File: config.mk
export PLATFORM = ihp-sg13g2
export DESIGN_NAME = key_io_dev_flat
export DESIGN_NICKNAME = d
export VERILOG_FILES = /design/src/rtl/key_io_dev_pkg.sv /design/src/rtl/key_io_dev_if.sv /design/src/rtl/key_io_dev_debounce.sv /design/src/rtl/key_io_dev.sv /design/src/flat_wrapper.sv
export SDC_FILE = /design/constraint.sdc
export NUM_CORES = 1
export LEC_CHECK = 0
export BUFFER_PORTS_ARGS = -buffer_cell sg13g2_buf_4
export CORE_MARGIN = 20
export CORE_UTILIZATION = 29
export DETAILED_ROUTE_END_ITERATION = 8
export PLACE_DENSITY = 0.58
export SLEW_MARGIN = 10
export SYNTH_ARGS = -nofsm -noshare
export SYNTH_HDL_FRONTEND = slang
export SYNTH_SLANG_ARGS = --single-unit
File: constraint.sdc
create_clock -name clk -period 1.46 [get_ports clk]
set_clock_uncertainty 0.05 [all_clocks]
set_input_delay 0.219 -clock clk [delete_from_list [all_inputs] [get_ports clk]]
set_output_delay 0.219 -clock clk [all_outputs]
set_load 0.05 [all_outputs]
File: src/rtl/key_io_dev_pkg.sv
// Shared register offsets and control-bit positions
// for the push-button key I/O responder.
package key_io_pkg;

    localparam logic [31:0] KDATA_OFS = 32'd0;
    localparam logic [31:0] KCTRL_OFS = 32'd4;

    localparam int CTRL_READY = 0;
    localparam int CTRL_OVR   = 1;
    localparam int CTRL_IE    = 8;

    typedef struct packed {
        logic ie;
        logic ovr;
        logic ready;
    } kctrl_t;

    function automatic logic [8:0] ctrl_word(input kctrl_t c);
        logic [8:0] w;
        w = '0;
        w[CTRL_READY] = c.ready;
        w[CTRL_OVR]   = c.ovr;
        w[CTRL_IE]    = c.ie;
        return w;
    endfunction

endpackage

File: src/rtl/key_io_dev_if.sv
// MEM-stage data bus as seen by the key I/O responder.
// The pipeline is the master, the device is the slave.
interface key_io_dev_if #(
    parameter int DBITS = 32
);
    logic [DBITS-1:0] abus;
    logic [DBITS-1:0] wdata;
    logic             we;
    logic             re;
    logic [DBITS-1:0] rdata;
    logic             sel;

    modport master (
        output abus, wdata, we, re,
        input  rdata, sel
    );

    modport slave (
        input  abus, wdata, we, re,
        output rdata, sel
    );
endinterface

File: src/rtl/key_io_dev_debounce.sv
// Two-flop synchronizer plus stable-count debouncer for
// active-low keys; chg pulses in the cycle deb takes a new value.
module key_debounce #(
    parameter int KEYBITS   = 4,
    parameter int DEBCYCLES = 50000,
    parameter int DEBBITS   = 16
) (
    input  logic               clk,
    input  logic               reset,
    input  logic [KEYBITS-1:0] key_n,
    output logic [KEYBITS-1:0] deb,
    output logic               chg
);

    localparam logic [DEBBITS-1:0] CNT_MAX = DEBBITS'(DEBCYCLES - 1);

    // sync flops hold raw active-low levels so reset means released
    logic [KEYBITS-1:0] s1_q, s1_d;
    logic [KEYBITS-1:0] s2_q, s2_d;
    logic [KEYBITS-1:0] cand_q, cand_d;
    logic [KEYBITS-1:0] deb_q, deb_d;
    logic [DEBBITS-1:0] cnt_q, cnt_d;
    logic [KEYBITS-1:0] p;
    logic               chg_w;

    always_comb begin
        s1_d   = key_n;
        s2_d   = s1_q;
        p      = ~s2_q;
        cand_d = cand_q;
        cnt_d  = cnt_q;
        deb_d  = deb_q;
        chg_w  = 1'b0;
        if (p != cand_q) begin
            cand_d = p;
            cnt_d  = '0;
        end else if (cnt_q == CNT_MAX) begin
            if (cand_q != deb_q) begin
                deb_d = cand_q;
                chg_w = 1'b1;
            end
        end else begin
            cnt_d = cnt_q + 1'b1;
        end
    end

    always_ff @(posedge clk or posedge reset) begin
        if (reset) begin
            s1_q   <= '1;
            s2_q   <= '1;
            cand_q <= '0;
            cnt_q  <= '0;
            deb_q  <= '0;
        end else begin
            s1_q   <= s1_d;
            s2_q   <= s2_d;
            cand_q <= cand_d;
            cnt_q  <= cnt_d;
            deb_q  <= deb_d;
        end
    end

    assign deb = deb_q;
    assign chg = chg_w;

endmodule

File: src/rtl/key_io_dev.sv
// Memory-mapped key responder: KDATA/KCTRL decode, sticky
// Ready/Overrun/IE status and the registered interrupt line.
module key_io_dev
    import key_io_pkg::*;
#(
    parameter int               DBITS     = 32,
    parameter int               KEYBITS   = 4,
    parameter logic [DBITS-1:0] BASEADDR  = 32'hFFFFF080,
    parameter int               DEBCYCLES = 50000,
    parameter int               DEBBITS   = 16
) (
    input  logic               clk,
    input  logic               reset,
    input  logic [KEYBITS-1:0] KEY_N,
    key_io_dev_if.slave        bus,
    output logic               intr
);

    localparam logic [DBITS-1:0] KDATA_ADDR = BASEADDR + DBITS'(KDATA_OFS);
    localparam logic [DBITS-1:0] KCTRL_ADDR = BASEADDR + DBITS'(KCTRL_OFS);

    logic [KEYBITS-1:0] deb;
    logic               chg;

    key_debounce #(
        .KEYBITS   (KEYBITS),
        .DEBCYCLES (DEBCYCLES),
        .DEBBITS   (DEBBITS)
    ) u_deb (
        .clk   (clk),
        .reset (reset),
        .key_n (KEY_N),
        .deb   (deb),
        .chg   (chg)
    );

    logic ready_q, ready_d;
    logic ovr_q, ovr_d;
    logic ie_q, ie_d;
    logic intr_q, intr_d;

    logic             hit_data;
    logic             hit_ctrl;
    logic             ctrl_wr;
    logic             clr;
    logic             ovr_clr;
    kctrl_t           ctrl;
    logic [DBITS-1:0] rdata;

    always_comb begin
        hit_data = (bus.abus == KDATA_ADDR);
        hit_ctrl = (bus.abus == KCTRL_ADDR);
        ctrl_wr  = bus.we && hit_ctrl;
        clr      = (bus.re && hit_data)
                 || (ctrl_wr && !bus.wdata[CTRL_READY]);
        ovr_clr  = ctrl_wr && !bus.wdata[CTRL_OVR];
        // a new debounced value beats a same-cycle clear
        ready_d  = chg | (ready_q & ~clr);
        ovr_d    = (chg & ready_q & ~clr) | (ovr_q & ~ovr_clr);
        ie_d     = ctrl_wr ? bus.wdata[CTRL_IE] : ie_q;
        intr_d   = ready_d & ie_d;
    end

    always_comb begin
        ctrl.ready = ready_q;
        ctrl.ovr   = ovr_q;
        ctrl.ie    = ie_q;
        rdata      = '0;
        if (bus.re) begin
            unique case (1'b1)
                hit_data: rdata = DBITS'(deb);
                hit_ctrl: rdata = DBITS'(ctrl_word(ctrl));
                default:  rdata = '0;
            endcase
        end
    end

    always_ff @(posedge clk or posedge reset) begin
        if (reset) begin
            ready_q <= 1'b0;
            ovr_q   <= 1'b0;
            ie_q    <= 1'b0;
            intr_q  <= 1'b0;
        end else begin
            ready_q <= ready_d;
            ovr_q   <= ovr_d;
            ie_q    <= ie_d;
            intr_q  <= intr_d;
        end
    end

    logic unused_wdata;
    assign unused_wdata = ^{bus.wdata[DBITS-1:CTRL_IE+1],
                            bus.wdata[CTRL_IE-1:CTRL_OVR+1]};

    assign bus.rdata = rdata;
    assign bus.sel   = hit_data | hit_ctrl;
    assign intr      = intr_q;

endmodule

File: src/flat_wrapper.sv
// flat-port wrapper written by rule: the top's interface ports become plain ports
module key_io_dev_flat import key_io_pkg::*;
#(
    parameter int               DBITS     = 32,
    parameter int               KEYBITS   = 4,
    parameter logic [DBITS-1:0] BASEADDR  = 32'hFFFFF080,
    parameter int               DEBCYCLES = 50000,
    parameter int               DEBBITS   = 16
)
  (clk, reset, KEY_N, intr, bus_abus, bus_wdata, bus_we, bus_re, bus_rdata, bus_sel);
  key_io_dev_if #(.DBITS(DBITS)) bus_i ();
  input  logic clk;
  input  logic reset;
  input  logic [KEYBITS-1:0] KEY_N;
  output logic intr;
  input wire logic [$bits(bus_i.abus)-1:0] bus_abus;
  input wire logic [$bits(bus_i.wdata)-1:0] bus_wdata;
  input wire logic [$bits(bus_i.we)-1:0] bus_we;
  input wire logic [$bits(bus_i.re)-1:0] bus_re;
  output wire logic [$bits(bus_i.rdata)-1:0] bus_rdata;
  output wire logic [$bits(bus_i.sel)-1:0] bus_sel;
  assign bus_i.abus = bus_abus;
  assign bus_i.wdata = bus_wdata;
  assign bus_i.we = bus_we;
  assign bus_i.re = bus_re;
  assign bus_rdata = bus_i.rdata;
  assign bus_sel = bus_i.sel;
  key_io_dev #(.DBITS(DBITS), .KEYBITS(KEYBITS), .BASEADDR(BASEADDR), .DEBCYCLES(DEBCYCLES), .DEBBITS(DEBBITS)) u_core (.clk(clk), .reset(reset), .KEY_N(KEY_N), .bus(bus_i), .intr(intr));
endmodule
# Word-level counts from Yosys, hierarchy flattened
# Index checks and enable logic that the tools add are counted.
[word_totals]
register_bits = 36
input_bits = 72
output_inout_bits = 34
[op_classes]
addsub = 1
eq_ne = 6
n_mux = 8
n_bitwise = 12
n_reduce_logical = 8
[op_table]
columns = ["cell", "count"]
rows = [
  ["32-bit equality test (second input constant)", 2],
  ["16-bit two-way mux", 2],
  ["9-bit case mux with 2 select lines", 1],
  ["16-bit by 1-bit adder with 16-bit output (second input constant)", 1],
  ["16-bit equality test (second input constant)", 1],
  ["9-bit two-way mux", 1],
  ["4-bit inequality test", 2],
  ["1-bit bitwise AND", 5],
  ["1-bit logical AND", 4],
  ["1-bit two-way mux", 4],
  ["4-bit inverter", 1],
  ["1-bit inverter", 3],
  ["1-bit OR", 3],
  ["3-bit AND reduction", 1],
  ["1-bit logical NOT", 2],
  ["2-bit inequality test (second input constant)", 1],
  ["1-bit logical OR", 1],
]

# Depth between registers and ports, before layout
# Gate-level depths: netlist of the first run.
[depth]
depth_word = 8
mapped_depth = 6
depth_no_buf = 6

# By module
# Synthesis of the first run repeated with hierarchy kept, for this count alone.
[hier_totals]
cells_unflattened = 208
hier_area_um2 = 3392.9
[by_module_without_submodules]
columns = ["module", "instances", "cells_each", "area_per_inst_um2", "seq_area_each_um2"]
rows = [
  ["key_debounce", 1, 133, 2592.8, 1567.6],
  ["key_io_dev", 1, 75, 800.2, 196.0],
]

# Least setup slack after synthesis of the first run
# Ideal clock, no wire load.
[synth_path]
path_type = "input port to output port"
start = "input port bus_abus[8]"
end = "output port bus_rdata[2]"
arrival_ns = 1.523
required_ns = 1.191
slack_ns = -0.332
cell_stages = 6
path_cell_list = "or4_1 nor4_1 nand4_1 inv_2 nand2_2 nor3_1"
[synth_between]
elab_chain_len = 3
elab_cells_between_ends = 4
cone_classes = "2 x eq/ne; 2 x mux"
[synth_lines]
columns = ["item", "line", "source"]
rows = [
  ["from (decl)", "flat_wrapper.sv:16", "input wire logic [$bits(bus_i.abus)-1:0] bus_abus;"],
  ["32-bit equality test, on equally long branches", "key_io_dev.sv:52, key_io_dev.sv:51", ""],
  ["9-bit case mux with 2 select lines *", "key_io_dev.sv:70", "unique case (1'b1)"],
  ["9-bit two-way mux *", "key_io_dev.sv:69", "if (bus.re) begin"],
  ["to (decl)", "flat_wrapper.sv:20", "output wire logic [$bits(bus_i.rdata)-1:0] bus_rdata;"],
]
# Mark *: on every way between the ends. The rest lies on a longest branch, timed or not.

# Worst setup path in the final report of the first run
[layout_path]
start = "input port bus_abus[8]"
end = "output port bus_rdata[3]"
# Same word-level chain as after synthesis.

==> results of run 1 <==
==> what timing repair did <==
item | CTS | global route
setup endpoints to repair | 3 | 9
gates resized for setup | 2 | 5
setup buffers | 6 | 4
pin swaps | 4 | 2
==> synthesized netlist by cell type <==
cell type and instances:
dfrbpq_1 36, buf_1 33, nor2_1 24, inv_1 14, nand4_1 12, xnor2_1 12
nand2_1 11, o21ai_1 8, xor2_1 7, a21oi_1 6, nor3_1 6, nand3_1 5
nand2b_1 4, and2_1 3, nor4_1 3, mux2_1 2, nand2_2 2, nor2b_1 2
a22oi_1 1, buf_4 1, inv_2 1, nor3_2 1, nor4_2 1, or2_1 1
or3_1 1, or4_1 1, tielo 1
==> cell usage in the layout, fill, tap and decap left out, types with 2 or more instances in the layout <==
| master | count |
|---|---|
| buf_4 | 53 |
| dfrbpq_1 | 36 |
| tielo | 27 |
| nor2_1 | 22 |
| inv_1 | 18 |
| buf_1 | 18 |
| nand4_1 | 12 |
| xnor2_1 | 12 |
| nand2_1 | 11 |
| o21ai_1 | 8 |
| xor2_1 | 7 |
| a21oi_1 | 6 |
| nand3_1 | 5 |
| buf_8 | 5 |
| nand2b_1 | 4 |
| nor3_2 | 4 |
| nor3_1 | 3 |
| and2_1 | 3 |
| nor4_2 | 3 |
| nor2b_1 | 2 |
| nand2_2 | 2 |
| nor2_2 | 2 |
| mux2_1 | 2 |
| buf_2 | 2 |
==> per-layer routing <==
layer | GRT usage | share of wire | up-vias | wire length, um
Metal1 | - | - | 772 | -
Metal2 | 0.09111 | 0.44 | 603 | 2773
Metal3 | 0.07676 | 0.54 | 18 | 3423
Metal4 | 0 | 0.023 | 0 | 148
Metal5 | 0 | 0 | - | 0
==> area by class of cell <==
class,instances,share of cell area
sequential,36,0.4105
multi-input combinational,113,0.2783
timing repair buffer,69,0.2107
tie,27,0.04561
clock buffer,9,0.03041
inverter,15,0.01943
clock inverter,4,0.005068
==> final timing paths <==
kind                                                      endpoint                                from  cells past startpoint  slack [ns]
worst max-delay path                                  bus_rdata[3]                         bus_abus[8]                      9       -0.05
worst min-delay path                u_core.u_deb.s1_q[3]$_DFF_PP1_                            KEY_N[3]                      2        0.06
worst max register to register               u_core.intr$_DFF_PP0_  u_core.u_deb.cand_q[0]$_DFFE_PP0P_                      6        0.18
worst min register to register      u_core.u_deb.s2_q[3]$_DFF_PP1_      u_core.u_deb.s1_q[3]$_DFF_PP1_                      0        0.14
max in group asynchronous        u_core.u_deb.cnt_q[2]$_DFFE_PP0P_                               reset                      3        0.83
min in group asynchronous       u_core.u_deb.cnt_q[12]$_DFFE_PP0P_                               reset                      2        0.22
==> registers in the layout, indices dropped and copies added, names as in the netlist <==
register,flops
u_core.ovr_q,1
u_core.u_deb.cnt_q,16
u_core.u_deb.s1_q,4
u_core.ready_q,1
u_core.u_deb.cand_q,4
u_core.ie_q,1
u_core.intr,1
u_core.u_deb.s2_q,4
u_core.u_deb.deb,4
==> metrics by stage <==
step                      cells    TNS, ns
after CTS                   271  -0.002791
after floorplan             225    -0.5524
final                       273    -0.1211
after global placement      252    -0.1337
after global routing        273    -0.4454
after detailed placement    252    -0.1115
==> kinds of logic after synthesis <==
family | count (synthesis) | share of synthesized area
other | 1 | 0.002231
buffers and inverters | 49 | 0.1037
AND/OR/NAND/NOR | 77 | 0.2136
multiplexers | 2 | 0.01115
flip-flops | 36 | 0.5421
AO/OA/AOI/OAI | 15 | 0.04238
XOR/XNOR | 19 | 0.08478
==> where the power goes <==
group | switching, uW | internal, uW
Clock | 227 | 234
Sequential | 6.47 | 1330
Combinational | 107 | 66.0
==> worst max-delay path, cell delays in order <==
cell	delay (ns)
buf_4	0.05
or4_1	0.20
nor4_2	0.10
nand4_1	0.15
buf_1	0.11
inv_2	0.04
nand2_2	0.11
nor3_2	0.12
buf_8	0.12
==> flow_metrics.tcl, run 1 <==
set metrics [dict create \
    num_vias 1393 \
    setup_ws_ns -0.04997 \
    placed_cell_area_um2 4026 \
    cap_violations 0 \
    fillCellCount 678 \
    synth_area_um2 3253 \
    finish.utilization 0.3987 \
    gp_congestion 0.5749 \
    grt_util_all_layers 0.04164 \
    required_ns 1.19 \
    status "finished with violations" \
    cts_tree "done" \
    grt_start_max_net_pins 9 \
    cts_max_path_buffers 2 \
    io_buffer_count 49 \
    wl_per_cell_um 23.24 \
    yosys.area.top_type "dfrbpq_1" \
    start_kind "input pin" \
    drv_slew 0 \
    setup_viol 3 \
    initial_utilization 0.3019 \
    area_delta_synth_final_pct 32.07 \
    die_area_um2 21290 \
    violations "setup timing" \
    ys.warnings.count 1 \
    synth_area_leaders "dfrbpq_1 54%, buf_1 7.4%, nor2_1 5.4%, xnor2_1 5.4%, nand4_1 4.0%" \
    syn_inst 199 \
    drt-total-wl_mm 6.345 \
    drt_iter0_drc 51 \
    arrival_ns 1.24 \
    worst_setup_path_end_kind "output pin" \
    multi_input_area_um2 1196 \
    leakagePower_uw 0.4266 \
    numClockSinks 36 \
    hold_viol_final 0 \
    tightest_slew_ns 0.2373 \
    drive_above_1_share 0.2637 \
    grt_setup_unrepaired "yes" \
    layout.nets 343 \
    core_area_um2 10780 \
    antenna_left 0 \
    grt_pass1_wl_mm 9.525 \
    htree_levels 3 \
    dp_hpwl_mm 5.116 \
    grt-ovfl-total 0 \
    crit_type "in2out" \
    clk_latency_ns 0.22 \
    p_total_uw 1974 \
    slew_headroom 0.9054 \
    whs_ns 0.06433 \
    worstHoldPathType "in2reg" \
    drtPass1Iterations 4 \
    row_count 27 \
    cts_root_buf "buf_4" \
    die_h_um 145.9 \
    peakVddDrop_v 0.003609 \
    synth-seq-cells 36 \
    grt_pass1_vias 1448 \
    ys_seq_area_frac 0.5421 \
    die_x_um 145.9 \
    ios 106 \
    netlist.area_leader.share 0.5421 \
    drv_fanout 0 \
    via_per_inst 5.103 \
    min_period_over_period 1.034 \
    n_tap_cell 0 \
    powerDensity_nw_per_um2 459.5 \
    clk_pin_slew_worst_paths_ns 0.04 \
    design_area_um2 4297 \
    pre_cts_ws_ns -0.05327 \
    fmax_mhz 662.3 \
    critPathMaxFanout 5 \
    drc 0 \
    synth.distinct_cells 27 \
    antennaDiodeCount 0 \
    avgSynthCellArea_um2 16.35 \
    antenna_found_initial 0 \
    regArea_um2 1764 \
    finalCriticalPeriod_ns 1.510 \
    cts_buffers 9 \
    cts_hold_buf 0 \
]
Note: power is estimated with default switching activity, not from simulation.
==> run 2: changes to the inputs <==
- PLACE_DENSITY: 0.58 -> 0.57
- SYNTH_HIERARCHICAL: default -> 1
==> run 2 against run 1 <==
Net effect:
- the flow now finishes without violations
- routed wire length rose by 2.0%
- non-clock buffer count down 7
- total power increased by 0.32%
- synthesized cell count up 4.5%
- sequential share of layout area decreased by 0.98 points
- design area rose by 2.4%
- sequential cell count unchanged
==> flow_metrics.tcl, run 2 <==
set metrics [dict create \
    syn_inst 208 \
    via_per_inst 5.167 \
    critPathMaxFanout 4 \
    tightest_slew_ns 0.3243 \
    antenna_left 0 \
    clk_pin_slew_worst_paths_ns 0.04 \
    dp_hpwl_mm 5.275 \
    cts_root_buf "buf_4" \
    synthTopCellsByCount "36 x dfrbpq_1, 32 x buf_1, 18 x inv_1" \
    r2r-start "u_core/u_deb/cnt_q[1]$_DFFE_PP0P_" \
    holdPathEnd "u_core/u_deb/s1_q[0]$_DFF_PP1_" \
    leakagePower_uw 0.4417 \
    grt_setup_unrepaired "no" \
    peakVddDrop_v 0.002761 \
    slew_headroom 0.8707 \
    r2r_end "u_core/intr$_DFF_PP0_" \
    fmax_mhz 710.0 \
    crit_type "in2out" \
    yosysMostFrequentCell "dfrbpq_1" \
    drv_fanout 0 \
    hold_viol_final 0 \
    powerDensity_nw_per_um2 449.9 \
    synth_area_um2 3393 \
    start_kind "input pin" \
    ys_seq_area_frac 0.5198 \
    p_total_uw 1980 \
    drtPass1Iterations 4 \
    numClockSinks 36 \
    largest_reg_flops 16 \
    power_switching_uw 330.7 \
    hp-start "KEY_N[0]" \
    finish.utilization 0.3993 \
    netlist.area_leader.share 0.5198 \
    switching_share 0.1670 \
    avgSynthCellArea_um2 16.31 \
    cts_max_path_buffers 2 \
    final_cells 275 \
    synth-seq-cells 36 \
    finalCriticalPeriod_ns 1.408 \
    ios 106 \
    synth_ff_type "dfrbpq_1" \
    grt_pass1_wl_mm 9.806 \
    area_delta_synth_final_pct 29.73 \
    hold-path-cell-count 2 \
    cts_buffers 9 \
    worstHoldPathType "in2reg" \
    drv_slew 0 \
    die_h_um 148.2 \
    power.share.sequential 0.679 \
    crit_chain "buf_4 > and4_1 > nand4_1 > nor4_2 > buf_2 > nand2_2 > nor3_2 > buf_8" \
    reg2reg_slack_ns 0.24 \
    ys.warnings.count 5 \
    drt_iter0_drc 107 \
    antenna_found_initial 0 \
    min_period_over_period 0.9647 \
    drive_above_1_share 0.2436 \
    status "finished clean" \
    mostFrequentLayoutCells "47 x buf_4, 36 x dfrbpq_1, 27 x tielo" \
    power_frac_comb 0.093 \
    die_x_um 148.2 \
    synth.distinct_cells 27 \
    critPathSlowestCell "nor4_2" \
    layout.nets 345 \
    synth_area_leaders "dfrbpq_1 52%, buf_1 6.8%, xnor2_1 4.3%, nand4_1 3.9%, nor2_1 3.6%" \
    slowest_delay_ns 0.15 \
    htree_levels 3 \
    setup_viol 0 \
    io_buffer_count 49 \
    intPower_uw 1649 \
    antennaDiodeCount 0 \
    fillCellCount 672 \
    whs_ns 0.06011 \
    top_register "u_core/u_deb/cnt_q" \
    grt-ovfl-total 0 \
    r2r.worst_path.cells 6 \
    cts_hold_buf 0 \
    drc 0 \
    layout_commonest_cell "buf_4" \
    critPathTopFamily "simple AND/OR/NAND/NOR gates" \
    arrival_ns 1.14 \
    gp_congestion 0.5665 \
    die_area_um2 21950 \
    place_inst 261 \
    grt_util_all_layers 0.04107 \
    required_ns 1.19 \
    yosys.area.top_type "dfrbpq_1" \
    core_area_um2 11020 \
    initial_utilization 0.3078 \
    setup_ws_ns 0.05159 \
    clkPwrFrac 0.228 \
    wl_per_cell_um 23.52 \
    clk_latency_ns 0.22 \
    cap_violations 0 \
    cp_num_buf_inv 3 \
    grt_pass1_vias 1574 \
    row_count 27 \
    grt_start_max_net_pins 9 \
    n_tap_cell 0 \
    pre_cts_ws_ns -0.005173 \
    num_vias 1421 \
    cts_tree "done" \
    worst_setup_path_end_kind "output pin" \
    drt-total-wl_mm 6.469 \
]
run 2: cell type report:
class / count / area (um^2) / share of cell area
flip-flops and latches: 36 / 1764 / 0.4007
multi-input cells: 119 / 1285 / 0.2918
repair buffers: 62 / 907.2 / 0.2061
tie cells: 27 / 196.0 / 0.04452
clock buffers: 9 / 130.6 / 0.02968
inverters: 18 / 97.98 / 0.02226
clock inverters: 4 / 21.77 / 0.004946
run 2: routing by layer:
metal   vias up  routed length [um]  track usage
Metal5        -                   0            0
Metal3        9                3790      0.07977
Metal4        0                  37            0
Metal1      794                   -            -
Metal2      618                2642      0.08448
run 2: what timing repair did:
action	4_1_cts	5_1_grt
setup buffers	1	0
setup endpoints to repair	3	5
pin swaps	0	7
resized for setup	1	10
endpoints found under the hold margin	0	0
run 2: worst register-to-register path, stage by stage (launching register included):
cell	delay, ns
dfrbpq_1	0.25
nand4_1	0.24
nor2b_1	0.17
nand2_1	0.09
nor3_1	0.16
a21oi_1	0.09
nor2b_1	0.06
run 2: logic make-up (layout without fill, tap and decap cells):
logic type / count (synthesis) / count (layout) / synth area share
buf+inv: 52 / 93 / 0.1059
mux: 5 / 5 / 0.02674
xor+xnor: 17 / 17 / 0.07273
simple gates: 80 / 80 / 0.2262
other cells: 1 / 27 / 0.002139
compound gates: 17 / 17 / 0.04652
flops: 36 / 36 / 0.5198
run 2: through the flow:
step           setup TNS (ns)  cell area, um^2
6_report                    0             4402
2_1_floorplan          -1.198             3603
5_1_grt                     0             4402
3_5_place_dp        -0.007084             4142
4_1_cts                     0             4311
3_3_place_gp                0             4142
run 2: power by group through the flow:
stage | combinational (uW) | clock (uW) | sequential, uW
after floorplan | 115 | 0 | 1360
after global placement | 169 | 0 | 1360
after detailed placement | 170 | 0 | 1360
after CTS | 171 | 470 | 1340
after global routing | 197 | 509 | 1340
final | 185 | 451 | 1340
run 2: how the worst max path moves through the flow:
stage	to	cells after the start	from
global placement	bus_rdata[8]	8	bus_abus[21]
CTS	bus_rdata[2]	8	bus_abus[23]
global route	bus_rdata[8]	8	bus_abus[27]
finish	bus_rdata[8]	8	bus_abus[27]
floorplan	bus_rdata[8]	5	bus_abus[23]
detailed placement	bus_rdata[8]	8	bus_abus[23]
